The PDK used here is IHP SG13G2 with a modified .lib file: the timing, capacitance and power values were changed, while the .lef, .gds and wire RC files are unchanged. All results below are for the modified .lib, and differ from what the original PDK gives.

==> src/rtl/despachante_clusters_pkg.sv <==
// Shared types and defaults for the cluster dispatcher that drains the
// pending-lookup buffer.
package despachante_clusters_pkg;

   typedef enum logic [1:0] {
      OCIOSO,   // waiting for a head entry
      ENVIA,    // presenting a probe to the lowest pending cluster
      ESPERA,   // one probe outstanding, waiting for its answer
      RETIRA    // retiring the entry and reporting the result
   } estado_t;

   localparam int NUM_CLUSTERS_PADRAO  = 5;
   localparam int TAM_ENDERECO_PADRAO  = 64;
   localparam int TAM_HASH_DOIS_PADRAO = 8;
   localparam int TIMEOUT_PADRAO       = 15;

   // Index width for n targets; never narrower than one bit.
   function automatic int tam_idx(input int n);
      return (n > 1) ? $clog2(n) : 1;
   endfunction

endpackage

==> src/rtl/despachante_clusters_seletor_menor_bit.sv <==
// Lowest-set-bit finder: returns the index of the lowest set bit of a
// vector and whether any bit is set. Mirrors the buffer's priority encoder.
module seletor_menor_bit
   import despachante_clusters_pkg::*;
#(
   parameter int LARGURA = NUM_CLUSTERS_PADRAO,
   parameter int TAM_IDX = tam_idx(LARGURA)
) (
   input  logic [LARGURA-1:0] vetor,
   output logic [TAM_IDX-1:0] indice,
   output logic               nao_zero
);

   // Scan from the top down so the lowest set bit is the last one written.
   always_comb begin
      // NOTE: every output gets a default first so no path leaves it unassigned (no latch).
      indice   = '0;
      nao_zero = |vetor;
      for (int i = LARGURA - 1; i >= 0; i--) begin
         if (vetor[i]) indice = TAM_IDX'(i);
      end
   end

endmodule

==> src/rtl/despachante_clusters.sv <==
// Consumer end of the pending-lookup buffer: captures the head entry, probes
// its candidate clusters lowest-first, one probe at a time, and retires the
// entry on the first hit or once every candidate has missed or timed out.
module despachante_clusters
   import despachante_clusters_pkg::*;
#(
   parameter int NUM_CLUSTERS  = NUM_CLUSTERS_PADRAO,
   parameter int TAM_ENDERECO  = TAM_ENDERECO_PADRAO,
   parameter int TAM_HASH_DOIS = TAM_HASH_DOIS_PADRAO,
   parameter int TIMEOUT       = TIMEOUT_PADRAO,
   parameter int TAM_IDX       = tam_idx(NUM_CLUSTERS)
) (
   input  logic                     clk,
   input  logic                     rst,
   input  logic                     entrada_valida,
   input  logic [NUM_CLUSTERS-1:0]  bitmap_atual,
   input  logic [TAM_ENDERECO-1:0]  endereco_atual,
   input  logic [TAM_HASH_DOIS-1:0] hash_atual,
   output logic [NUM_CLUSTERS-1:0]  bitmap_atualizado,
   output logic                     zero,
   output logic                     req_valido,
   input  logic                     req_pronto,
   output logic [TAM_IDX-1:0]       req_cluster,
   output logic [TAM_ENDERECO-1:0]  req_endereco,
   output logic [TAM_HASH_DOIS-1:0] req_hash,
   input  logic                     resp_valida,
   input  logic                     resp_acerto,
   output logic                     result_valido,
   output logic                     result_acerto,
   output logic [TAM_IDX-1:0]       result_cluster,
   output logic [TAM_ENDERECO-1:0]  result_endereco
);

   localparam int                   TAM_CONT = $clog2(TIMEOUT + 1);
   // The counter starts at 0 on the first waiting cycle, so the last
   // waiting cycle is the one where it holds TIMEOUT-1.
   localparam logic [TAM_CONT-1:0] LIMITE   = TAM_CONT'(TIMEOUT - 1);

   estado_t                  estado, proximo;
   logic [NUM_CLUSTERS-1:0]  bitmap_w;
   logic [TAM_ENDERECO-1:0]  endereco_w;
   logic [TAM_HASH_DOIS-1:0] hash_w;
   logic                     acerto_w;
   logic [TAM_IDX-1:0]       cluster_w;
   logic [TAM_CONT-1:0]      cont;

   logic [TAM_IDX-1:0]       idx_alvo;
   logic                     nao_zero;
   logic [NUM_CLUSTERS-1:0]  mascara_alvo;
   logic [NUM_CLUSTERS-1:0]  bitmap_restante;
   logic                     estourou;

   // While idle the buffer sees its own bitmap back, making its write-back a
   // no-op; afterwards it tracks the working copy. The selector shares this
   // view, so in OCIOSO it tells whether the incoming bitmap is empty.
   assign bitmap_atualizado = (estado == OCIOSO) ? bitmap_atual : bitmap_w;

   seletor_menor_bit #(
      .LARGURA (NUM_CLUSTERS),
      .TAM_IDX (TAM_IDX)
   ) u_seletor (
      .vetor    (bitmap_atualizado),
      .indice   (idx_alvo),
      .nao_zero (nao_zero)
   );

   assign mascara_alvo    = NUM_CLUSTERS'(1) << idx_alvo;
   assign bitmap_restante = bitmap_w & ~mascara_alvo;
   assign estourou        = (cont == LIMITE);

   // State register.
   always_ff @(posedge clk) begin
      // NOTE: sequential state uses non-blocking assignments so all registers update together.
      if (rst) estado <= OCIOSO;
      else     estado <= proximo;
   end

   // Next-state logic; a response arriving on the timeout cycle takes priority.
   always_comb begin
      proximo = estado;
      case (estado)
         OCIOSO: if (entrada_valida) proximo = nao_zero ? ENVIA : RETIRA;
         ENVIA:  if (req_pronto) proximo = ESPERA;
         ESPERA: begin
            if (resp_valida && resp_acerto)  proximo = RETIRA;
            else if (resp_valida || estourou) proximo = (|bitmap_restante) ? ENVIA : RETIRA;
         end
         RETIRA: proximo = OCIOSO;
         default: proximo = OCIOSO;
      endcase
   end

   // Working registers: entry capture, wait counter, bit clearing and hit record.
   always_ff @(posedge clk) begin
      if (rst) begin
         bitmap_w   <= '0;
         endereco_w <= '0;
         hash_w     <= '0;
         acerto_w   <= 1'b0;
         cluster_w  <= '0;
         cont       <= '0;
      end else begin
         case (estado)
            OCIOSO: begin
               if (entrada_valida) begin
                  bitmap_w   <= bitmap_atual;
                  endereco_w <= endereco_atual;
                  hash_w     <= hash_atual;
                  acerto_w   <= 1'b0;
                  cluster_w  <= '0;
               end
            end
            ENVIA: if (req_pronto) cont <= '0;
            ESPERA: begin
               cont <= cont + 1'b1;
               if (resp_valida && resp_acerto) begin
                  acerto_w  <= 1'b1;
                  cluster_w <= idx_alvo;
               end else if (resp_valida || estourou) begin
                  bitmap_w <= bitmap_restante;
               end
            end
            default: ;
         endcase
      end
   end

   // Outputs are decoded from the state; everything idles at zero.
   always_comb begin
      zero            = 1'b0;
      req_valido      = 1'b0;
      req_cluster     = '0;
      req_endereco    = '0;
      req_hash        = '0;
      result_valido   = 1'b0;
      result_acerto   = 1'b0;
      result_cluster  = '0;
      result_endereco = '0;
      case (estado)
         ENVIA: begin
            req_valido   = 1'b1;
            req_cluster  = idx_alvo;
            req_endereco = endereco_w;
            req_hash     = hash_w;
         end
         RETIRA: begin
            zero            = 1'b1;
            result_valido   = 1'b1;
            result_acerto   = acerto_w;
            result_cluster  = cluster_w;
            result_endereco = endereco_w;
         end
         default: ;
      endcase
   end

endmodule
==> config.mk <==
export PLATFORM = ihp-sg13g2
export DESIGN_NAME = despachante_clusters
export DESIGN_NICKNAME = d
export VERILOG_FILES = /design/src/rtl/despachante_clusters_pkg.sv /design/src/rtl/despachante_clusters_seletor_menor_bit.sv /design/src/rtl/despachante_clusters.sv
export SDC_FILE = /design/constraint.sdc
export NUM_CORES = 1
export LEC_CHECK = 0
export ABC_AREA = 1
export ABC_CLOCK_PERIOD_IN_PS = 2700
export BUFFER_PORTS_ARGS = -buffer_cell sg13g2_buf_2
export CORE_UTILIZATION = 54
export DETAILED_ROUTE_END_ITERATION = 10
export LIB_FILES = /design/modified/sg13g2_stdcell_typ_1p20V_25C.lib
export PLACE_DENSITY = 0.88
export SLEW_MARGIN = 20
export SYNTH_ARGS = -nofsm -noshare
export SYNTH_HDL_FRONTEND = slang
export SYNTH_SLANG_ARGS = --single-unit
==> constraint.sdc <==
create_clock -name clk -period 2.7 [get_ports clk]
set_clock_uncertainty 0.05 [all_clocks]
set_input_delay 0.54 -clock clk [delete_from_list [all_inputs] [get_ports clk]]
set_output_delay 0.54 -clock clk [all_outputs]
set_load 0.03 [all_outputs]
==> ihp-sg13g2_excerpts/config.mk <==
# Some lines of ihp-sg13g2/config.mk
# The design's config.mk overrides what is set with ?=.
export DONT_USE_CELLS += \
sg13g2_lgcp_1 \
sg13g2_sighold \
sg13g2_slgcp_1 \
sg13g2_dfrbp_2
export MIN_ROUTING_LAYER    ?= Metal2
export MAX_ROUTING_LAYER    ?= Metal5
==> ihp-sg13g2_excerpts/tech.lef <==
# Some lines of ihp-sg13g2/lef/sg13g2_tech.lef
LAYER Metal1
  TYPE ROUTING ;
  DIRECTION HORIZONTAL ;
  PITCH 0.42 ;
  WIDTH 0.16 ;
END Metal1
LAYER Metal2
  TYPE ROUTING ;
  DIRECTION VERTICAL ;
  PITCH 0.48 ;
  WIDTH 0.20 ;
END Metal2
LAYER Metal3
  TYPE ROUTING ;
  DIRECTION HORIZONTAL ;
  PITCH 0.42 ;
  WIDTH 0.20 ;
END Metal3
LAYER Metal4
  TYPE ROUTING ;
  DIRECTION VERTICAL ;
  PITCH 0.48 ;
  WIDTH 0.20 ;
END Metal4
LAYER Metal5
  TYPE ROUTING ;
  DIRECTION HORIZONTAL ;
  PITCH 0.42 ;
  WIDTH 0.20 ;
END Metal5
# Some lines of ihp-sg13g2/lef/sg13g2_stdcell.lef
SITE CoreSite
  CLASS CORE ;
  SIZE 0.48 BY 3.78 ;
END CoreSite
==> ihp-sg13g2_excerpts/setRC.tcl <==
# Some lines of ihp-sg13g2/setRC.tcl
# Resistance in kohm and capacitance in pF, per um of wire. Final timing uses extracted values instead.
set_layer_rc -layer Metal2 -resistance 2.53519E-03 -capacitance 1.69121E-04
set_layer_rc -layer Metal3 -resistance 1.54329E-03 -capacitance 1.82832E-04
set_layer_rc -layer Metal4 -resistance 6.31424E-04 -capacitance 1.66454E-04
set_layer_rc -layer Metal5 -resistance 6.84051E-04 -capacitance 8.57431E-05
set_wire_rc -signal -resistance 2.07259E-03 -capacitance 1.73072E-04
set_wire_rc -clock -resistance 2.48603E-03 -capacitance 1.44812E-04
==> ihp-sg13g2_excerpts/modified/cells.lib <==
/* modified .lib: these are not the original PDK's values */
/* Excerpt of the modified library that the flow read. It holds, for a selection of cell families,
   the type with the most instances after synthesis (run 1). It also covers part of the worst setup
   path after synthesis (run 1). Some of that path's arcs have their delay table, with only the
   index points near the path's slews and loads. The other tables are samples, cut to their first
   index points. Other cells, attributes and tables are omitted. */
/* /design/modified/sg13g2_stdcell_typ_1p20V_25C.lib (modified) */
library (sg13g2_stdcell_typ_1p20V_25C) {
  delay_model : table_lookup;
  capacitive_load_unit (1,pf);
  leakage_power_unit : "1pW";
  time_unit : "1ns";
  voltage_unit : "1V";
  input_threshold_pct_fall : 50;
  input_threshold_pct_rise : 50;
  nom_voltage : 1.2;
  output_threshold_pct_fall : 50;
  output_threshold_pct_rise : 50;
  slew_lower_threshold_pct_fall : 20;
  slew_lower_threshold_pct_rise : 20;
  slew_upper_threshold_pct_fall : 80;
  slew_upper_threshold_pct_rise : 80;
  power_lut_template (POWER_7x7ds1) {
    variable_1 : input_transition_time;
    variable_2 : total_output_net_capacitance;
  }
  lu_table_template (TIMING_DELAY_7x7ds1) {
    variable_1 : input_net_transition;
    variable_2 : total_output_net_capacitance;
  }
  power_lut_template (passive_POWER_7x1ds1) {
    variable_1 : input_transition_time;
  }
  cell (sg13g2_a21oi_1) {
    area : 9.072;
    cell_leakage_power : 266.731;
    pin (Y) {
      direction : "output";
      function : "!((A1*A2)+B1)";
      max_capacitance : 0.3;
      timing () {
        related_pin : "A1";
        timing_sense : negative_unate;
        timing_type : combinational;
        cell_rise (TIMING_DELAY_7x7ds1) {
          index_1 ("0.0186, 0.0966");
          index_2 ("0.001, 0.0234, 0.039");
          values ( \
            "0.0478484, 0.182277, 0.274111", \
            "0.0741008, 0.215385, 0.307651" \
          );
        }
      }
    }
    pin (A1) {
      direction : "input";
      capacitance : 0.00280295;
    }
    pin (A2) {
      direction : "input";
      capacitance : 0.00283603;
    }
    pin (B1) {
      direction : "input";
      capacitance : 0.00267681;
    }
  }
  cell (sg13g2_and2_1) {
    area : 9.072;
    cell_leakage_power : 299.99;
    pin (X) {
      direction : "output";
      function : "(A*B)";
      max_capacitance : 0.3;
      timing () {
        related_pin : "A";
        timing_sense : positive_unate;
        timing_type : combinational;
        cell_rise (TIMING_DELAY_7x7ds1) {
          index_1 ("0.0186, 0.0966, 0.174");
          index_2 ("0.001, 0.0234");
          values ( \
            "0.0411044, 0.0837508", \
            "0.0610621, 0.104312", \
            "0.0741588, 0.117921" \
          );
        }
      }
    }
    pin (A) {
      direction : "input";
      capacitance : 0.00274596;
    }
    pin (B) {
      direction : "input";
      capacitance : 0.00273901;
    }
  }
  cell (sg13g2_buf_1) {
    area : 7.2576;
    cell_leakage_power : 216.221;
    pin (X) {
      direction : "output";
      function : "A";
      max_capacitance : 0.3;
      timing () {
        related_pin : "A";
        timing_sense : positive_unate;
        timing_type : combinational;
        cell_rise (TIMING_DELAY_7x7ds1) {
          index_1 ("0.0186, 0.0966, 0.174");
          index_2 ("0.001, 0.0234, 0.039");
          values ( \
            "0.0457248, 0.10609, 0.14618", \
            "0.0763364, 0.13729, 0.177445", \
            "0.095485, 0.157117, 0.197196" \
          );
        }
      }
    }
    pin (A) {
      direction : "input";
      capacitance : 0.00237656;
    }
  }
  cell (sg13g2_dfrbpq_1) {
    area : 48.9888;
    cell_leakage_power : 801.51;
    pin (Q) {
      direction : "output";
      function : "IQ";
      max_capacitance : 0.3;
      timing () {
        related_pin : "CLK";
        timing_sense : non_unate;
        timing_type : rising_edge;
        cell_rise (TIMING_DELAY_7x7ds1) {
          index_1 ("0.0186, 0.0966, 0.174");
          index_2 ("0.001, 0.0234, 0.039");
          values ( \
            "0.126613, 0.17946, 0.214546", \
            "0.157045, 0.210359, 0.245539", \
            "0.177837, 0.231053, 0.266224" \
          );
        }
      }
    }
    pin (CLK) {
      direction : "input";
      capacitance : 0.00235423;
      internal_power () {
        rise_power (passive_POWER_7x1ds1) {
          index_1 ("0.0186, 0.0966, 0.174");
          values ( \
            "0.00806416, 0.00778216, 0.00780144" \
          );
        }
      }
    }
    pin (D) {
      direction : "input";
      capacitance : 0.00120668;
    }
    pin (RESET_B) {
      direction : "input";
      capacitance : 0.00432366;
    }
    ff (IQ,IQN) {
      clear : "RESET_B'";
      clocked_on : "CLK";
      next_state : "D";
    }
  }
  cell (sg13g2_inv_1) {
    area : 5.4432;
    cell_leakage_power : 90.7246;
    pin (Y) {
      direction : "output";
      function : "!(A)";
      max_capacitance : 0.3;
      timing () {
        related_pin : "A";
        timing_sense : negative_unate;
        timing_type : combinational;
        cell_rise (TIMING_DELAY_7x7ds1) {
          index_1 ("0.0186, 0.0966");
          index_2 ("0.001, 0.0234, 0.039");
          values ( \
            "0.0131614, 0.054334, 0.0820077", \
            "0.0254934, 0.0815226, 0.110299" \
          );
        }
      }
      internal_power () {
        related_pin : "A";
        rise_power (POWER_7x7ds1) {
          index_1 ("0.0186, 0.0966");
          index_2 ("0.001, 0.0234, 0.039");
          values ( \
            "0.00126025, 0.0016206, 0.00161564", \
            "0.00125987, 0.00142001, 0.00148363" \
          );
        }
      }
    }
    pin (A) {
      direction : "input";
      capacitance : 0.00318287;
    }
  }
  cell (sg13g2_nand2_2) {
    area : 10.8864;
    cell_leakage_power : 277.829;
    pin (Y) {
      direction : "output";
      function : "!(A*B)";
      max_capacitance : 0.6;
      timing () {
        related_pin : "B";
        timing_sense : negative_unate;
        timing_type : combinational;
        cell_fall (TIMING_DELAY_7x7ds1) {
          index_1 ("0.0186, 0.0966");
          index_2 ("0.001, 0.0468");
          values ( \
            "0.0321982, 0.127858", \
            "0.0550613, 0.163347" \
          );
        }
      }
    }
    pin (A) {
      direction : "input";
      capacitance : 0.00631853;
    }
    pin (B) {
      direction : "input";
      capacitance : 0.00645584;
    }
  }
  cell (sg13g2_nor2_1) {
    area : 7.2576;
    cell_leakage_power : 158.384;
    pin (Y) {
      direction : "output";
      function : "!(A+B)";
      max_capacitance : 0.3;
      internal_power () {
        related_pin : "B";
        rise_power (POWER_7x7ds1) {
          index_1 ("0.0186, 0.0966");
          index_2 ("0.001, 0.0234, 0.039");
          values ( \
            "0.00133116, 0.00158014, 0.00158163", \
            "0.00128145, 0.00142919, 0.00145036" \
          );
        }
      }
    }
    pin (A) {
      direction : "input";
      capacitance : 0.00258458;
    }
    pin (B) {
      direction : "input";
      capacitance : 0.0024812;
    }
  }
  cell (sg13g2_nor2_2) {
    area : 10.8864;
    pin (Y) {
      direction : "output";
      function : "!(A+B)";
      max_capacitance : 0.3;
      timing () {
        related_pin : "A";
        timing_sense : negative_unate;
        timing_type : combinational;
        cell_rise (TIMING_DELAY_7x7ds1) {
          index_1 ("0.0186, 0.0966");
          index_2 ("0.001, 0.0234");
          values ( \
            "0.0287581, 0.0775282", \
            "0.0457915, 0.0999355" \
          );
        }
      }
      timing () {
        related_pin : "B";
        timing_sense : negative_unate;
        timing_type : combinational;
        cell_fall (TIMING_DELAY_7x7ds1) {
          index_1 ("0.0186, 0.0966");
          index_2 ("0.0234, 0.039, 0.0648");
          values ( \
            "0.0347556, 0.0474901, 0.0684431", \
            "0.0635464, 0.0798912, 0.103619" \
          );
        }
      }
    }
    pin (A) {
      direction : "input";
      capacitance : 0.00493282;
    }
    pin (B) {
      direction : "input";
      capacitance : 0.00476367;
    }
  }
  cell (sg13g2_nor3_1) {
    area : 9.072;
    pin (Y) {
      direction : "output";
      function : "!(A+B+C)";
      max_capacitance : 0.3;
      timing () {
        related_pin : "C";
        timing_sense : negative_unate;
        timing_type : combinational;
        cell_rise (TIMING_DELAY_7x7ds1) {
          index_1 ("0.0186, 0.0966, 0.174");
          index_2 ("0.001, 0.0234, 0.039");
          values ( \
            "0.0401281, 0.186809, 0.286537", \
            "0.0583474, 0.208284, 0.308403", \
            "0.0703703, 0.230422, 0.330313" \
          );
        }
      }
    }
    pin (A) {
      direction : "input";
      capacitance : 0.00255933;
    }
    pin (B) {
      direction : "input";
      capacitance : 0.00256892;
    }
    pin (C) {
      direction : "input";
      capacitance : 0.00246395;
    }
  }
  cell (sg13g2_o21ai_1) {
    area : 9.072;
    cell_leakage_power : 165.898;
    pin (Y) {
      direction : "output";
      function : "!((A1+A2)*B1)";
      max_capacitance : 0.3;
      timing () {
        related_pin : "A1";
        timing_sense : negative_unate;
        timing_type : combinational;
        cell_rise (TIMING_DELAY_7x7ds1) {
          index_1 ("0.0186, 0.0966");
          index_2 ("0.001, 0.0234, 0.039");
          values ( \
            "0.0528048, 0.176665, 0.261477", \
            "0.0753252, 0.202265, 0.287301" \
          );
        }
      }
    }
    pin (A1) {
      direction : "input";
      capacitance : 0.00259609;
    }
    pin (A2) {
      direction : "input";
      capacitance : 0.00257226;
    }
    pin (B1) {
      direction : "input";
      capacitance : 0.00247142;
    }
  }
  cell (sg13g2_tiehi) {
    area : 7.2576;
    cell_leakage_power : 133.552;
    pin (L_HI) {
      direction : "output";
      function : "1";
    }
  }
}
The following results are with the modified .lib, not the original.
* After elaboration in Yosys (flattened, before gate mapping) *
Cells that the tools add are included.

operators by class
  bitwise operators = 2
  shift-type cells = 1
  mux-type cells = 33
  equal/unequal tests = 10
  reductions and logical operators = 12
  add/subtract/negate cells = 1

operators with widths
  kind                 count
  $mux 64              2
  $mux 3               9
  $mux 5               4
  $mux 2               6
  $ne 2x2->1 const B   5
  $pmux 5 s2           1
  $reduce_or 5->1      2
  $mux 8               1
  $pmux 2 s4           1
  $pmux 4 s2           1
  $pmux 3 s2           1
  $reduce_and 3->1     2
  $and 5x5->5          1
  $mux 1               5
  $not 5->5            1
  $shl 1x3->5 const A  1
  $add 4x1->4 const B  1
  $eq 2x2->1 const B   2
  $eq 4x4->1 const B   1
  $mux 4               1
  $reduce_and 2->1     2
  $reduce_and 4->1     1
  $reduce_bool 2->1    2
  $ne 3x3->1 const B   1
  5 further kinds      5

word-level totals
  output and inout bits = 151
  bits in registers = 87
  bits of input ports = 83

* Depth between registers and ports, before layout *
Gate-level depths: netlist (run 1).

  depth in word-level cells = 15
  mapped depth = 12
  gate-level depth less buffers = 11

* By module *
From an unflattened synthesis (run 1), not the netlist that was laid out.

unflattened totals
  cells, all modules = 694
  area, all modules = 9619.9 um^2

modules (own cells, without submodules)
  module                times used  area each (um^2)  cells each
  despachante_clusters  1           9538.2            685
  seletor_menor_bit     1           81.6              9

* Worst setup path after synthesis (run 1) *
Ideal clock, no wire load.

  path type = input -> output
  start = input port bitmap_atual[1]
  end = output port req_cluster[2]
  path slack = 1.040 ns
  stages = 5
  data arrival time = 1.070 ns
  cells stage by stage = nor3_1 -> nor2_2 -> nor2_2 -> nand2_2 -> nor3_1

on the way
  cells in the longest elaborated chain, start to end = 4

RTL lines
  item                      RTL line                                      text
  start: declaration        despachante_clusters.sv:16                    input logic [NUM_CLUSTERS-1:0] bitmap_atual,
  $mux 5                    despachante_clusters.sv:56                    assign bitmap_atualizado = (estado == OCIOSO) ? bitmap_atual : bitmap_w;
  via bitmap_atualizado[1]  despachante_clusters.sv:19                    output logic [NUM_CLUSTERS-1:0] bitmap_atualizado,
  $mux 3 (2 in series)      despachante_clusters_seletor_menor_bit.sv:20  if (vetor[i]) indice = TAM_IDX'(i);
  $mux 3                    despachante_clusters.sv:139                   case (estado)
  end: declaration          despachante_clusters.sv:23                    output logic [TAM_IDX-1:0] req_cluster,

The timed path passes the listed nets, and every way through them passes these cells.

* Final worst setup path (run 1) *
  start = register estado[1]
  end = output port result_endereco[44]

on the way
  cells in the longest elaborated chain, start to end = 2

RTL lines
  item                      RTL line                     text
  start: declaration        despachante_clusters.sv:39   estado_t estado, proximo;
  start signal: assignment  despachante_clusters.sv:75   else estado <= proximo;
  $eq 2x2->1                despachante_clusters.sv:139
  $mux 64                   despachante_clusters.sv:139
  end: declaration          despachante_clusters.sv:31   output logic [TAM_ENDERECO-1:0] result_endereco

No other way between the ends.

* Use of the excerpt's cells after synthesis (run 1) *
cells by type
  cell type         count  area (um^2)
  nor2_1            163    1183.0
  inv_1             151    821.9
  dfrbpq_1          87     4262.0
  o21ai_1           80     725.8
  a21oi_1           77     698.5
  buf_1             22     159.7
  nor3_1            15     136.1
  nor2_2            10     108.9
  and2_1            4      36.3
  nand2_2           1      10.9
  tiehi             1      7.3
  other types (14)  66     818.1
  total             677    8968.4

* Slew, load and delay along the worst setup path after synthesis (run 1) *
Ideal clock, no wire load.

launch
  path type = input -> output
  input arrival = 0.5400 ns

arcs
  cell type  pins    edge in and out  input transition (ns)  output load (pF)  arc delay (ns)  output arrival (ns)
  nor3_1     C to Y  fall to rise     0.0000                 0.0074            0.0778          0.6178
  nor2_2     B to Y  rise to fall     0.0959                 0.0376            0.0781          0.6959
  nor2_2     A to Y  fall to rise     0.0566                 0.0168            0.0732          0.7692
  nand2_2    B to Y  rise to fall     0.0665                 0.0094            0.0653          0.8344
  nor3_1     C to Y  fall to rise     0.0434                 0.0300            0.2359          1.0703

end of the path
  data arrival time = 1.0703 ns
  data required time = 2.1100 ns
  path slack = 1.0397 ns

The following results are with the modified .lib, not the original.
==> results.py, run 1 <==
metrics = {
    "synth": {
        "yosysTopAreaCell": "dfrbpq_1",
        "ys_ff_latch": 87,
        "seq_area_frac_synth_pct": 47.5,
        "ys_warn_count": 1,
        "synthTopCellsByCount": "163 x nor2_1, 151 x inv_1, 87 x dfrbpq_1",
        "synth_area_um2": 8970,
        "syn_inst": 677,
        "yosysMostFrequentCell": "nor2_1",
        "synth_cell_type_count": 25,
        "synth_top_area_share_pct": 47.5,
        "ys.flop_type": "dfrbpq_1",
        "syn_avg_cell_area_um2": 13.2,
        "synth_area_leaders": "dfrbpq_1 48%, nor2_1 13%, inv_1 9.2%",
    },
    "critical_path": {
        "crit_path_top_delay_cell": "dfrbpq_1",
        "regToRegSetupSlack_ps": 1310,
        "cp.depth": 8,
        "cp_top_family": "buffers and inverters",
        "path_class": "reg2out",
        "reg2reg_from": "estado[1]$_SDFFE_PP0P_",
        "path_cells": "inv_4, nor2_1, inv_1, buf_1, buf_1, buf_1, nor2_1, buf_2",
        "reg2regPathDepth": 9,
        "worstPathArrival_ps": 1330,
        "worst_path_largest_cell_delay_ps": 240,
        "crit_fanout": 8,
        "cp_num_buf_inv": 6,
        "start_kind": "flop",
        "cp-end-kind": "output port",
        "rr_endpoint": "endereco_w[39]$_SDFFE_PP0P_",
        "cpMostUsedCell": "buf_1",
        "worstPathRequired_ps": 2110,
    },
    "power_and_ir_drop": {
        "ir_drop_mv": 3.93,
        "switching_share_pct": 30.0,
        "seqPwrFrac_pct": 52.1,
        "p_per_area_nw_per_um2": 241,
        "p_clk_share_pct": 24.1,
        "comb_power_share_pct": 23.8,
        "internal_power_mw": 2.03,
        "p_leak_nw": 648,
        "p_sw_mw": 0.871,
    },
    "min_path": {
        "min-delay-start": "cont[2]$_SDFFE_PP0P_",
        "whs_endpoint": "cont[2]$_SDFFE_PP0P_",
        "hold-path-cell-count": 2,
        "hp-class": "reg2reg",
    },
    "cells_and_area": {
        "nFillCells": 754,
        "layout.nets": 1111,
        "regArea_um2": 4260,
        "area_growth_pct": 34.3,
        "multiInputGateArea_um2": 3300,
        "final_cells": 1035,
        "antenna_cells": 0,
        "drive_above_1_share_pct": 26.3,
    },
    "cts": {
        "cts.sinks": 87,
        "clkLatencyLatePin_ps": 300,
        "cts_made_buffers": 17,
        "htree_levels": 4,
        "cts_setup_buffers": 0,
        "postCtsResizedCells": 0,
        "cts.clk_slew.worst_paths_ps": 30,
        "cts_tree": "built",
        "cts.path.max_buffers": 2,
        "cts-root-buf": "buf_4",
        "cts-hold-fix-buffers": 0,
    },
    "placement": {
        "dpl_worst_slack_ps": 1020,
        "numPortBuffers": 233,
        "dp.cells": 1009,
        "place_hpwl_um": 17900,
        "gp_congestion": 0.604,
    },
    "global_route": {
        "gr-usage-all-layers_pct": 10.7,
        "grt_first_pass_wirelength_um": 33100,
        "grt_pass1_vias": 5193,
        "antenna_found_initial": 0,
        "grt_max_degree": 17,
        "grt_remaining_overflow": 0,
    },
    "drt": {
        "routed_wl_um": 21400,
        "vias": 5042,
        "drc": 0,
        "dr.pass1.iters": 4,
        "antenna_left": 0,
        "vias_per_cell": 4.87,
        "drt_iter0_drc": 206,
        "wl_per_cell_um": 20.6,
    },
    "timing": {
        "finalCritPeriodShare_pct": 71.1,
        "slew_headroom_pct": 92.8,
        "fin_ws_ps": 780,
        "finalSetupTns_ps": 0,
        "finalMaxSlewViolations": 0,
        "rsz0062_at_grt": "no",
        "worst_slew_pin_slew_ps": 179,
        "min_period_ps": 1920,
        "max_freq_mhz": 521,
        "setup_violations": 0,
        "drv_fanout": 1,
        "hold_violations": 0,
    },
    "floorplanning": {
        "die_h_um": 164,
        "design.core.area_um2": 16000,
        "dieArea_um2": 26900,
        "tap_cells": 0,
        "rows": 33,
        "io_pins": 234,
        "start_util_pct": 56.1,
        "dieWidth_um": 164,
    },
    "status": {
        "violations": "fanout limit",
        "outcome": "finished with violations",
    },
    "job": {
        "cap_violations": 0,
    },
}
[power by group through the flow]
stage	combinational (mW)	clock, mW	sequential, mW
final	0.692	0.699	1.51
after global routing	0.774	0.770	1.53
after CTS	0.687	0.717	1.51
after detailed placement	0.682	0	1.52
after global placement	0.666	0	1.52
after floorplan	0.509	0	1.50
[cell type report]
type / instances / area share (%)
clock buffers: 26 / 3.80
inverters: 155 / 7.13
multi-input cells: 389 / 27.4
flip-flops and latches: 87 / 35.4
tie cells: 87 / 5.24
repair buffers: 291 / 21.0
[placed cells by master, fill, tap and decap left out, drive strengths merged]
cell / count
a21oi: 79
a22oi: 4
and2: 4
and3: 1
buf: 317
dfrbpq: 87
inv: 155
nand2: 2
nand2b: 1
nand3: 1
nor2: 173
nor2b: 25
nor3: 17
nor4: 2
o21ai: 80
tiehi: 87
[layer usage]
metal	up-vias	global-route usage [%]	wire length, um
Metal1	2745	-	-
Metal2	2216	26.3	11400
Metal3	73	17.4	9550
Metal4	8	0	347
Metal5	-	0	25
[tightest hold or removal path, stage by stage (launching register included)]
cell	delay [ps]
dfrbpq_1	150
nor2_1	40
nor3_1	20
[how the worst max path moves through the flow]
stage / start / to / slack (ps)
6_report: estado[1]$_SDFFE_PP0P_ / result_endereco[44] / 780
4_1_cts: estado[1]$_SDFFE_PP0P_ / result_endereco[44] / 780
3_3_place_gp: bitmap_atual[1] / req_cluster[1] / 1050
3_5_place_dp: bitmap_atual[1] / req_cluster[1] / 1020
2_1_floorplan: bitmap_atual[1] / req_cluster[2] / 1040
5_1_grt: estado[0]$_SDFFE_PP0P_ / result_endereco[44] / 660
[flip-flops by register name, summed over array words and instances, names as in the netlist]
signal and cells:
acerto_w 1, bitmap_w 5, cluster_w 3, cont 4, endereco_w 64, estado 2
hash_w 8
[cells by family after synthesis]
| group | Yosys count | share of synthesized area, % |
|---|---|---|
| flip-flops | 87 | 47.5 |
| AND/OR/NAND/NOR | 226 | 20.1 |
| AO/OA/AOI/OAI | 163 | 16.7 |
| other | 1 | 0.0809 |
| buffers and inverters | 200 | 15.6 |
[stage by stage]
step / hold slack (ps) / util (%) / total power [mW] / cell area, um2
after CTS: 192 / 75.3 / 2.92 / 12000
after floorplan: 166 / - / 2.00 / 9590
after global routing: 208 / 75.3 / 3.07 / 12000
after detailed placement: 185 / 72.5 / 2.21 / 11600
final: 190 / 75.3 / 2.90 / 12000
after global placement: 180 / 72.5 / 2.19 / 11600
Note: power is estimated with default switching activity, not from simulation.
==> inputs of run 2 (changes only) <==
ABC_CLOCK_PERIOD_IN_PS = 2000   (was 2700)
CORE_UTILIZATION = 50   (was 54)
PLACE_DENSITY = 0.83   (was 0.88)
clock period = 2 ns   (was 2.7 ns; I/O delays follow)
The following results are with the modified .lib, not the original.
==> results.py, run 2 (synthesis gave the netlist of run 1 again) <==
metrics = {
    "status": {
        "outcome": "finished with violations",
        "violations": "fanout limit",
    },
    "cts": {
        "cts-hold-fix-buffers": 0,
        "postCtsResizedCells": 0,
        "cts.sinks": 87,
        "cts_tree": "built",
        "htree_levels": 4,
        "cts.clk_slew.worst_paths_ps": 30,
        "cts-root-buf": "buf_4",
        "cts_made_buffers": 17,
        "cts_setup_buffers": 0,
        "clkLatencyLatePin_ps": 310,
        "cts.path.max_buffers": 2,
    },
    "floorplanning": {
        "rows": 35,
        "tap_cells": 0,
        "design.core.area_um2": 17700,
        "io_pins": 234,
        "dieArea_um2": 28500,
        "dieWidth_um": 169,
        "die_h_um": 169,
        "start_util_pct": 50.8,
    },
    "critical_path": {
        "reg2regPathDepth": 8,
        "reg2reg_from": "estado[1]$_SDFFE_PP0P_",
        "worstSetupStartpoint": "estado[1]$_SDFFE_PP0P_",
        "start_kind": "flop",
        "worstPathRequired_ps": 1550,
        "regToRegSetupSlack_ps": 720,
        "rr_endpoint": "endereco_w[18]$_SDFFE_PP0P_",
        "path_class": "reg2out",
        "cp-end-kind": "output port",
        "crit_fanout": 8,
        "worstPathArrival_ps": 1290,
    },
    "power_and_ir_drop": {
        "p_leak_nw": 852,
        "ir_drop_mv": 5.20,
        "p_per_area_nw_per_um2": 325,
    },
    "global_route": {
        "grt_pass1_vias": 5120,
        "gr-usage-all-layers_pct": 9.82,
        "grt_max_degree": 17,
        "grt_first_pass_wirelength_um": 32100,
        "grt_remaining_overflow": 0,
        "antenna_found_initial": 0,
    },
    "min_path": {
        "min-delay-start": "hash_atual[4]",
        "whs_endpoint": "hash_w[4]$_SDFFE_PP0P_",
        "hold-path-cell-count": 3,
        "hp-class": "in2reg",
    },
    "cells_and_area": {
        "antenna_cells": 0,
        "finalInstanceArea_um2": 12100,
        "final_cell_mix": "236 x buf_2, 163 x nor2_1, 151 x inv_1, 87 x dfrbpq_1, 87 x tiehi",
        "nFillCells": 955,
        "area_growth_pct": 34.9,
        "layout_commonest_cell": "buf_2",
        "post-route-util_pct": 68.5,
        "drive_above_1_share_pct": 26.4,
        "largest_register_ffs": 64,
        "biggestRegsByFlops": "endereco_w (64), hash_w (8), bitmap_w (5)",
        "layout.nets": 1118,
        "top_register": "endereco_w",
    },
    "timing": {
        "setup_violations": 0,
        "min_period_ps": 1740,
        "finalSetupTns_ps": 0,
        "max_freq_mhz": 575,
        "holdWs_ps": 177,
        "finalMaxSlewViolations": 0,
        "rsz0062_at_grt": "no",
        "finalCritPeriodShare_pct": 86.9,
        "hold_violations": 0,
        "slew_headroom_pct": 92.7,
        "worst_slew_pin_slew_ps": 183,
        "drv_fanout": 1,
    },
    "drt": {
        "antenna_left": 0,
        "drt_iter0_drc": 245,
        "vias": 4995,
        "wl_per_cell_um": 20.2,
        "drc": 0,
        "vias_per_cell": 4.79,
        "routed_wl_um": 21100,
        "dr.pass1.iters": 4,
    },
    "job": {
        "cap_violations": 0,
    },
    "placement": {
        "gp_congestion": 0.584,
        "place_area_um2": 11600,
        "numPortBuffers": 233,
        "place_hpwl_um": 17500,
    },
}
[run 2: cell count changes in the layout (fill, tap and decap cells not counted)]
cell and change:
buf_1 +4, buf_2 +3
[run 2: worst max path at each step]
stage                                endpoint  slack, ps  cells after the start
after floorplan                req_cluster[2]        620                      5
after CTS                 result_endereco[33]        240                      8
after detailed placement  result_endereco[33]        570                      8
after global placement    result_endereco[33]        610                      8
final                     result_endereco[28]        260                      8
after global routing      result_endereco[36]        110                      8
[run 2: layer usage]
layer,GRT usage [%],wire length [um]
Metal5,0,0
Metal4,0,285
Metal3,15.2,9170
Metal2,25.1,11600
[run 2: worst max-delay path, stage by stage (launching register included)]
cell and delay, ps:
dfrbpq_1 240, inv_4 30, nor2_1 80, inv_1 90, buf_1 120, buf_1 130
buf_1 130, nor2_1 50, buf_2 110
[run 2: power by group]
group          total (mW)  switching, mW  internal (mW)
Sequential           2.05         0.0947           1.95
Clock               0.955          0.433          0.521
Combinational       0.936          0.658          0.277
[run 2: cell type report]
| class | instances | area (um2) | share of cell area (%) |
|---|---|---|---|
| Sequential cell | 87 | 4260 | 35.2 |
| Inverter | 155 | 858 | 7.09 |
| Tie cell | 87 | 631 | 5.22 |
| Timing Repair Buffer | 298 | 2590 | 21.4 |
| Multi-Input combinational cell | 389 | 3300 | 27.3 |
| Clock buffer | 26 | 457 | 3.78 |
[run 2: stage by stage]
step	total power, mW	cells	setup WS [ps]
after global placement	2.96	1016	608
final	3.94	1042	262
after floorplan	2.71	763	620
after global routing	4.16	1042	113
after detailed placement	2.99	1016	569
after CTS	3.95	1042	239
==> inputs of run 3 (changes only) <==
ABC_CLOCK_PERIOD_IN_PS = 2200   (was 2000)
CORE_UTILIZATION = 54   (was 50)
PLACE_DENSITY = 0.88   (was 0.83)
clock period = 2.2 ns   (was 2 ns; I/O delays follow)
The following results are with the modified .lib, not the original.
==> results.py, run 3 (synthesis gave the netlist of run 1 again) <==
metrics = {
    "global_route": {
        "grt_remaining_overflow": 0,
        "grt_pass1_vias": 5085,
        "gr-usage-all-layers_pct": 10.7,
        "grt_first_pass_wirelength_um": 32600,
        "antenna_found_initial": 0,
        "grt_max_degree": 17,
    },
    "placement": {
        "place_area_um2": 11600,
        "gp_congestion": 0.621,
        "place_hpwl_um": 17400,
        "numPortBuffers": 233,
        "dp.cells": 1011,
        "dpl_worst_slack_ps": 723,
    },
    "cells_and_area": {
        "final_cell_mix": "234 x buf_2, 163 x nor2_1, 151 x inv_1, 87 x dfrbpq_1, 87 x tiehi",
        "post-route-util_pct": 75.4,
        "top_register": "endereco_w",
        "largest_register_ffs": 64,
        "nFillCells": 770,
        "layout_commonest_cell": "buf_2",
        "regArea_um2": 4260,
        "area_growth_pct": 34.5,
        "biggestRegsByFlops": "endereco_w (64), hash_w (8), bitmap_w (5)",
        "finalInstanceArea_um2": 12100,
        "drive_above_1_share_pct": 26.3,
        "multiInputGateArea_um2": 3300,
        "antenna_cells": 0,
        "layout.nets": 1113,
        "final_cells": 1037,
    },
    "critical_path": {
        "path_class": "reg2out",
        "start_kind": "flop",
        "worst_path_largest_cell_delay_ps": 200,
        "cp_num_buf_inv": 6,
        "cpMostUsedCell": "buf_1",
        "worstPathRequired_ps": 1710,
        "cp-end-kind": "output port",
        "crit_fanout": 8,
        "path_cells": "inv_1, nor2_1, inv_1, buf_1, buf_1, buf_1, nor2_1, buf_2",
        "worstPathArrival_ps": 1320,
        "crit_path_top_delay_cell": "dfrbpq_1",
        "cp_top_family": "buffers and inverters",
    },
    "cts": {
        "postCtsResizedCells": 0,
        "cts-hold-fix-buffers": 0,
        "cts-root-buf": "buf_4",
        "cts.path.max_buffers": 2,
        "cts_tree": "built",
        "cts.sinks": 87,
        "cts_setup_buffers": 0,
        "cts.clk_slew.worst_paths_ps": 30,
        "cts_made_buffers": 17,
        "htree_levels": 4,
        "clkLatencyLatePin_ps": 300,
    },
    "timing": {
        "fin_ws_ps": 393,
        "drv_fanout": 1,
        "finalMaxSlewViolations": 0,
        "min_period_ps": 1810,
        "hold_violations": 0,
        "setup_violations": 0,
        "finalSetupTns_ps": 0,
        "worst_slew_pin_slew_ps": 194,
        "max_freq_mhz": 553,
        "finalCritPeriodShare_pct": 82.1,
        "slew_headroom_pct": 92.3,
        "holdWs_ps": 198,
        "rsz0062_at_grt": "no",
    },
    "floorplanning": {
        "start_util_pct": 56.1,
        "design.core.area_um2": 16000,
        "die_h_um": 164,
        "tap_cells": 0,
        "io_pins": 234,
        "rows": 33,
        "dieWidth_um": 164,
        "dieArea_um2": 26900,
    },
    "drt": {
        "drt_iter0_drc": 231,
        "antenna_left": 0,
        "routed_wl_um": 21400,
        "dr.pass1.iters": 4,
        "metal2Wirelength_um": 11700,
        "metal4_length_um": 349,
        "wl_per_cell_um": 20.6,
        "vias_per_cell": 4.87,
        "drc": 0,
        "vias": 5054,
        "wl_metal3_um": 9380,
    },
    "status": {
        "outcome": "finished with violations",
        "violations": "fanout limit",
    },
    "power_and_ir_drop": {
        "p_total_mw": 3.56,
        "ir_drop_mv": 4.37,
        "p_leak_nw": 645,
        "p_per_area_nw_per_um2": 295,
    },
    "job": {
        "cap_violations": 0,
    },
    "min_path": {
        "hp-class": "reg2reg",
    },
}
run 3: changes by cell type in the layout (fill, tap and decap cells not counted):
| cell | previous run | this run |
|---|---|---|
| buf_2 | 236 | 234 |
| buf_1 | 71 | 68 |
run 3: tightest hold or removal path: stages (launching register included):
cell      delay, ps
dfrbpq_1        150
nor2_1           40
nor3_1           30
run 3: cell type report:
cell class              instances  share of cell area [%]
flip-flops and latches         87                    35.3
inverters                     155                    7.12
repair buffers                293                    21.2
multi-input cells             389                    27.4
clock buffers                  26                    3.79
tie cells                      87                    5.24
run 3: report_power, final:
| part | switching, mW | internal (mW) |
|---|---|---|
| registers | 0.0840 | 1.78 |
| clock network | 0.379 | 0.474 |
| logic | 0.598 | 0.247 |
| total | 1.06 | 2.50 |
run 3: worst paths after layout:
| check | to | cells past startpoint | slack [ps] | start |
|---|---|---|---|---|
| setup / recovery | result_endereco[40] | 8 | 390 | estado[0]$_SDFFE_PP0P_ |
| hold / removal | cont[2]$_SDFFE_PP0P_ | 2 | 200 | cont[2]$_SDFFE_PP0P_ |
| hold reg to reg | cont[2]$_SDFFE_PP0P_ | 2 | 200 | cont[2]$_SDFFE_PP0P_ |
| setup reg to reg | endereco_w[12]$_SDFFE_PP0P_ | 8 | 900 | estado[1]$_SDFFE_PP0P_ |
run 3: metal layers:
metal	GRT usage, %	part of all wire, %	vias up
Metal5	0	0	-
Metal4	0	1.6	0
Metal3	16.5	44	64
Metal2	27.6	54	2237
Metal1	-	-	2753
